File: src/rtl/alu_seq_pkg.sv
// rtl/alu_seq_pkg.sv - funct3 codes and muldiv state encoding shared by the ALU files
package alu_seq_pkg;

  localparam logic [2:0] F3_ADD    = 3'd0;
  localparam logic [2:0] F3_SLL    = 3'd1;
  localparam logic [2:0] F3_SLT    = 3'd2;
  localparam logic [2:0] F3_SLTU   = 3'd3;
  localparam logic [2:0] F3_XOR    = 3'd4;
  localparam logic [2:0] F3_SR     = 3'd5;
  localparam logic [2:0] F3_OR     = 3'd6;
  localparam logic [2:0] F3_AND    = 3'd7;

  localparam logic [2:0] F3_MUL    = 3'd0;
  localparam logic [2:0] F3_MULH   = 3'd1;
  localparam logic [2:0] F3_MULHSU = 3'd2;
  localparam logic [2:0] F3_MULHU  = 3'd3;
  localparam logic [2:0] F3_DIV    = 3'd4;
  localparam logic [2:0] F3_DIVU   = 3'd5;
  localparam logic [2:0] F3_REM    = 3'd6;
  localparam logic [2:0] F3_REMU   = 3'd7;

  typedef enum logic [1:0] {
    ST_IDLE = 2'd0,
    ST_MUL  = 2'd1,
    ST_DIV  = 2'd2,
    ST_DONE = 2'd3
  } state_t;

  // DIV and REM are the signed divide variants (funct3[0] clear).
  function automatic logic div_signed(input logic [2:0] f3);
    return !f3[0];
  endfunction

endpackage

File: src/rtl/alu_muldiv.sv
// rtl/alu_muldiv.sv - iterative radix-2 multiply / restoring divide engine
module alu_muldiv
  import alu_seq_pkg::*;
#(
  parameter int XLEN = 32
) (
  input  logic            clk,
  input  logic            rst_n,
  input  logic            start,
  input  logic            flush,
  input  logic [2:0]      op,
  input  logic [XLEN-1:0] a,
  input  logic [XLEN-1:0] b,
  output logic            busy,
  output logic            done,
  output logic [XLEN-1:0] result
);

  localparam int CW = $clog2(XLEN);

  state_t              state;
  logic [CW-1:0]       cnt;
  logic [2:0]          op_q;
  logic                neg_q;
  logic                sa_q;
  logic                corner_q;
  logic [XLEN-1:0]     corner_val_q;
  logic [2*XLEN-1:0]   acc;
  logic [2*XLEN-1:0]   mcand;
  logic [XLEN-1:0]     lo;
  logic [XLEN-1:0]     rem;

  logic                sa;
  logic                sb;
  logic [XLEN-1:0]     mag_a;
  logic [XLEN-1:0]     mag_b;
  logic                div0;
  logic                ovf;
  logic [XLEN-1:0]     corner_val;
  logic                last;
  logic [XLEN:0]       r_shift;
  logic [XLEN+1:0]     diff;
  logic                borrow;
  logic [2*XLEN-1:0]   prod;
  logic [XLEN-1:0]     quo_fix;
  logic [XLEN-1:0]     rem_fix;

  always_comb begin
    sa = 1'b0;
    sb = 1'b0;
    if (op[2]) begin
      sa = a[XLEN-1] && div_signed(op);
      sb = b[XLEN-1] && div_signed(op);
    end else begin
      sa = a[XLEN-1] && (op == F3_MULH || op == F3_MULHSU);
      sb = b[XLEN-1] && (op == F3_MULH);
    end
    mag_a = sa ? -a : a;
    mag_b = sb ? -b : b;
    div0  = (b == '0);
    ovf   = div_signed(op) && (a == {1'b1, {(XLEN-1){1'b0}}}) && (b == '1);
    corner_val = '0;
    if (div0)
      corner_val = op[1] ? a : '1;
    else if (ovf)
      corner_val = op[1] ? '0 : a;
  end

  assign last    = (cnt == CW'(XLEN-1));
  assign r_shift = {rem, lo[XLEN-1]};
  assign diff    = {1'b0, r_shift} - {2'b00, mcand[XLEN-1:0]};
  assign borrow  = diff[XLEN+1];

  // Signs are restored only once the magnitude iteration has finished.
  assign prod    = neg_q ? -acc : acc;
  assign quo_fix = neg_q ? -lo : lo;
  assign rem_fix = sa_q ? -rem : rem;

  always_comb begin
    result = '0;
    if (op_q[2])
      result = corner_q ? corner_val_q : (op_q[1] ? rem_fix : quo_fix);
    else
      result = (op_q == F3_MUL) ? prod[XLEN-1:0] : prod[2*XLEN-1:XLEN];
  end

  assign busy = (state != ST_IDLE);
  assign done = (state == ST_DONE);

  always_ff @(posedge clk or negedge rst_n) begin
    if (!rst_n) begin
      state        <= ST_IDLE;
      cnt          <= '0;
      op_q         <= '0;
      neg_q        <= 1'b0;
      sa_q         <= 1'b0;
      corner_q     <= 1'b0;
      corner_val_q <= '0;
      acc          <= '0;
      mcand        <= '0;
      lo           <= '0;
      rem          <= '0;
    end else if (flush) begin
      state <= ST_IDLE;
    end else begin
      case (state)
        ST_IDLE: begin
          if (start) begin
            state        <= op[2] ? ST_DIV : ST_MUL;
            cnt          <= '0;
            op_q         <= op;
            neg_q        <= sa ^ sb;
            sa_q         <= sa;
            corner_q     <= op[2] && (div0 || ovf);
            corner_val_q <= corner_val;
            acc          <= '0;
            rem          <= '0;
            // mcand carries the multiplicand for MUL and the divisor for DIV.
            mcand        <= {{XLEN{1'b0}}, (op[2] ? mag_b : mag_a)};
            lo           <= op[2] ? mag_a : mag_b;
          end
        end
        ST_MUL: begin
          if (lo[0])
            acc <= acc + mcand;
          mcand <= mcand << 1;
          lo    <= lo >> 1;
          cnt   <= cnt + 1'b1;
          if (last)
            state <= ST_DONE;
        end
        ST_DIV: begin
          rem   <= borrow ? r_shift[XLEN-1:0] : diff[XLEN-1:0];
          lo    <= {lo[XLEN-2:0], !borrow};
          cnt   <= cnt + 1'b1;
          if (last)
            state <= ST_DONE;
        end
        ST_DONE: begin
          state <= ST_IDLE;
        end
        default: state <= ST_IDLE;
      endcase
    end
  end

endmodule

File: src/rtl/alu_seq.sv
// rtl/alu_seq.sv - execute-stage ALU with handshake, 1-cycle base ops and iterative M ops
module alu_seq
  import alu_seq_pkg::*;
#(
  parameter int XLEN   = 32,
  parameter bit MULDIV = 1'b1,
  parameter int SHW    = $clog2(XLEN)
) (
  input  logic            clk,
  input  logic            rst_n,
  input  logic            in_valid,
  output logic            in_ready,
  input  logic [XLEN-1:0] in_a,
  input  logic [XLEN-1:0] in_b,
  input  logic [2:0]      funct3,
  input  logic            funct7_4,
  input  logic            funct7_0,
  input  logic            alu_en,
  input  logic            alu_imm,
  input  logic            flush,
  output logic            out_valid,
  input  logic            out_ready,
  output logic [XLEN-1:0] alu_out,
  output logic            busy
);

  logic            is_m;
  logic            alt;
  logic            accept;
  logic [2:0]      op;
  logic [SHW-1:0]  shamt;
  logic [XLEN-1:0] base_res;
  logic            md_busy;
  logic            md_done;
  logic [XLEN-1:0] md_result;

  assign is_m  = MULDIV && funct7_0 && !alu_imm && alu_en;
  assign op    = alu_en ? funct3 : F3_ADD;
  // In immediate form instr[30] only matters for SRAI.
  assign alt   = alu_en && funct7_4 && (!alu_imm || funct3 == F3_SR);
  assign shamt = in_b[SHW-1:0];

  assign in_ready = !md_busy && (!out_valid || out_ready);
  assign accept   = in_valid && in_ready && !flush;
  assign busy     = md_busy;

  always_comb begin
    base_res = '0;
    case (op)
      F3_ADD:  base_res = alt ? (in_a - in_b) : (in_a + in_b);
      F3_SLL:  base_res = in_a << shamt;
      F3_SLT:  base_res = {{(XLEN-1){1'b0}}, ($signed(in_a) < $signed(in_b))};
      F3_SLTU: base_res = {{(XLEN-1){1'b0}}, (in_a < in_b)};
      F3_XOR:  base_res = in_a ^ in_b;
      F3_SR:   base_res = alt ? XLEN'($signed(in_a) >>> shamt) : (in_a >> shamt);
      F3_OR:   base_res = in_a | in_b;
      F3_AND:  base_res = in_a & in_b;
      default: base_res = '0;
    endcase
  end

  alu_muldiv #(
    .XLEN (XLEN)
  ) u_muldiv (
    .clk    (clk),
    .rst_n  (rst_n),
    .start  (accept && is_m),
    .flush  (flush),
    .op     (funct3),
    .a      (in_a),
    .b      (in_b),
    .busy   (md_busy),
    .done   (md_done),
    .result (md_result)
  );

  // The engine only starts when no result is pending, so DONE never collides
  // with a held output.
  always_ff @(posedge clk or negedge rst_n) begin
    if (!rst_n) begin
      out_valid <= 1'b0;
      alu_out   <= '0;
    end else if (flush) begin
      out_valid <= 1'b0;
    end else if (md_done) begin
      out_valid <= 1'b1;
      alu_out   <= md_result;
    end else begin
      if (out_valid && out_ready)
        out_valid <= 1'b0;
      if (accept && !is_m) begin
        out_valid <= 1'b1;
        alu_out   <= base_res;
      end
    end
  end

endmodule
File: config.mk
export PLATFORM = ihp-sg13g2
export DESIGN_NAME = alu_seq
export DESIGN_NICKNAME = d
export VERILOG_FILES = /design/src/rtl/alu_seq_pkg.sv /design/src/rtl/alu_muldiv.sv /design/src/rtl/alu_seq.sv
export SDC_FILE = /design/constraint.sdc
export NUM_CORES = 2
export LEC_CHECK = 0
export ABC_AREA = 1
export BUFFER_PORTS_ARGS = -buffer_cell sg13g2_buf_2
export CAP_MARGIN = 5
export CORE_AREA = 20 20 284 419
export CTS_CLUSTER_DIAMETER = 50
export CTS_CLUSTER_SIZE = 8
export DETAILED_ROUTE_END_ITERATION = 10
export DIE_AREA = 0 0 304 439
export PLACE_DENSITY = 0.68
export SLEW_MARGIN = 20
export SYNTH_ARGS = -nofsm -noshare
export SYNTH_HDL_FRONTEND = slang
export SYNTH_SLANG_ARGS = --single-unit
File: constraint.sdc
create_clock -name clk -period 5.1 [get_ports clk]
set_input_delay 1.02 -clock clk [delete_from_list [all_inputs] [get_ports clk]]
set_output_delay 1.02 -clock clk [all_outputs]
set_load 0.03 [all_outputs]
==> results.yml <==
timing:
  slew_violations: 0
  fin_setup_tns_ns: 0
  fin_crit_ns: 4.608
  finClkSkew_ns: 0.01321
  hold_violations: 0
  whs_ns: 0.2895
  setup_violations: 0
  slew_headroom_pct: 74.01
  worst_pin_slew_ns: 0.6518
  max_freq_mhz: 217.0
  worst_slack_ns: 0.4922
  fin_crit_sh_pct: 90.35
  drv_fanout: 0
  rsz0062_at_grt: "false"
clocking:
  cts_tree: "done"
  cts.sinks: 270
  numCtsBuffers: 49
  clock_path_buffers: 3
  hold_buffers: 0
  clock_latency_ns: 0.28
  htreeDepth: 3
  cts_resized: 0
  cts-root-buf: "buf_16"
  clkTransAtPathRegs_ns: 0.02
  cts_setup_buffers: 0
routing:
  dr.pass1.iters: 5
  drtAntennaViolNets: 0
  drcViolationCount: 0
  avgRoutedWirePerCell_um: 31.65
  via_per_inst: 6.975
  dr_total_vias: 34749
  wirelength_mm: 157.7
  drt_iter0_drc: 3576
worst_setup_path:
  crit_path_end_kind: "flop"
  cp_num_buf_inv: 7
  ff2ff_path_depth: 39
  crit_path_frequent_cell: "nand2_1"
  cp.required_ns: 5.24
  arrival_ns: 4.75
  critPathTopFamily: "simple AND/OR/NAND/NOR gates"
  start_kind: "input port"
  path_depth: 29
  critPathKind: "in -> reg"
  worstPathMaxFanout: 8
  cp_slowest_cell: "nand4_1"
  cp_slowest_stage_delay_ns: 0.26
die:
  die_w_um: 304
  rows: 104
  dieHeight_um: 439
  start_util_pct: 50.05
  ios: 111
  taps: 0
  core-area_um2: 103600
  fp.dieArea_um2: 133500
power_and_ir_drop:
  pwr_density_cell_nw_per_um2: 232.3
  total_power_mw: 12.69
  leakage_nw: 3227
  ir_drop_uv: 7590
flow_run:
  drv_cap: 0
placed_design:
  hpwl_mm: 134.4
  pre_cts_ws_ns: 0.3428
  place_area_um2: 52120
  portBuffers: 110
  placed_cells: 4914
  place_congestion: 0.6491
yosys:
  synthCells: 4873
  synth_simple_gate_area_share_pct: 30.30
  synthXorXnorAreaFrac_pct: 4.032
  synth_area_per_cell_um2: 10.64
  syn_area_um2: 51850
  synth_comb_area_leader: "simple AND/OR/NAND/NOR gates"
  ys_seq_area_share_pct: 25.51
  synth_compound_area_share_pct: 26.51
  synth_cell_types: 32
  synth_mux_area_share_pct: 0.5950
  ys_warn_count: 1
  synth-seq-cells: 270
  synth_nets: 4949
finish:
  area_growth_pct: 5.330
  final_area_um2: 54610
  instances_no_fill: 4982
  final_nets: 5041
  antenna_cells: 0
  drive_above_1_share_pct: 4.637
  fill_cells: 6555
  final_util_pct: 52.71
hold_path:
  hold_path_class: "reg -> reg"
  hold_path_depth: 2
global_route:
  grt_pass1_wl_mm: 227.6
  grt_util_all_layers_pct: 14.98
  grt_max_degree: 9
  antenna_found_initial: 1
  grt_pass1_vias: 30280
  overflow: 0
status:
  outcome: "finished, final reports clean"
tightest hold or removal path, delay by kind of cell, from the launching register on:
kind	cells	cell delay (ns)
flops	1	0.17
compound gates	1	0.05
simple gates	1	0.03
path summary, 6_finish.rpt:
path | from | end | slack [ns]
max reg2reg | u_muldiv.acc[1]$_DFFE_PN0P_ | alu_out[28]$_DFFE_PN0P_ | 0.60
min | u_muldiv.cnt[4]$_DFFE_PN0P_ | u_muldiv.cnt[4]$_DFFE_PN0P_ | 0.29
min in group asynchronous | rst_n | u_muldiv.lo[26]$_DFFE_PN0P_ | 1.18
max in group asynchronous | rst_n | u_muldiv.mcand[54]$_DFFE_PN0P_ | 2.79
min reg2reg | u_muldiv.cnt[4]$_DFFE_PN0P_ | u_muldiv.cnt[4]$_DFFE_PN0P_ | 0.29
max | in_b[2] | u_muldiv.corner_val_q[6]$_DFFE_PN0P_ | 0.49
flip-flops by register name, indices dropped and copies added, names as in the netlist:
signal	flops
alu_out	32
out_valid	1
u_muldiv.acc	64
u_muldiv.cnt	5
u_muldiv.corner_q	1
u_muldiv.corner_val_q	32
u_muldiv.lo	32
u_muldiv.mcand	64
u_muldiv.neg_q	1
u_muldiv.op_q	3
u_muldiv.rem	32
u_muldiv.sa_q	1
u_muldiv.state	2
cell families after synthesis:
kind of cell              Yosys count
xor gates and xnor gates          144
DFF                               270
muxes                              17
buffers and inverters            1047
AOI/OAI and AO/OA                1429
and+or+nand+nor                  1966
layout by cell type, fill, tap and decap left out, drive strengths merged, types with 68 or more instances in the layout:
cell type,instances
inv,620
xnor2,132
dfrbpq,270
nand2,894
o21ai,582
nand3,251
nand2b,105
nor2,517
buf,536
a21oi,615
a22oi,100
a21o,68
metal layers:
layer,global-route usage [%],up-vias,wire (µm)
Metal5,0,-,248
Metal3,18.03,2484,54710
Metal4,4.575,72,28030
Metal1,-,16316,-
Metal2,40.38,15877,74710
synthesized netlist by cell type:
cell type	count	share of area, %
and4_1	1	0.028
and3_1	5	0.12
a22oi_1	100	2.1
nand3_1	251	4.4
a21oi_2	1	0.028
nor2_1	492	6.9
nor3_2	5	0.16
inv_1	600	6.3
buf_1	382	5.3
nor2b_1	39	0.68
and2_1	23	0.40
inv_2	6	0.084
mux2_1	17	0.59
nand3b_1	37	0.91
buf_8	3	0.14
dfrbpq_1	270	26
xor2_1	12	0.34
nor2_2	25	0.52
a21oi_1	614	11
buf_2	37	0.65
a21o_1	68	1.7
nand2b_2	2	0.056
o21ai_1	582	10
nand4_1	33	0.69
nor3_1	40	0.70
nand2_2	14	0.29
nor4_1	16	0.34
a221oi_1	64	1.8
nand2b_1	103	1.8
nand2_1	880	12
buf_4	19	0.53
xnor2_1	132	3.7
layout make-up:
| cell class | count | area [µm²] | share of cell area (%) |
|---|---|---|---|
| multi-input cells | 3556 | 31860 | 58.33 |
| flip-flops and latches | 270 | 13230 | 24.22 |
| repair buffers | 482 | 3729 | 6.828 |
| inverters | 606 | 3309 | 6.060 |
| clock buffers | 54 | 2384 | 4.366 |
| clock inverters | 14 | 105.2 | 0.1927 |
report_power, final:
part	total, mW	switching, mW	internal (mW)
logic	5.71	3.83	1.88
registers	4.71	0.658	4.06
clock network	2.26	0.746	1.51
Power figures use the tool's default switching activity.
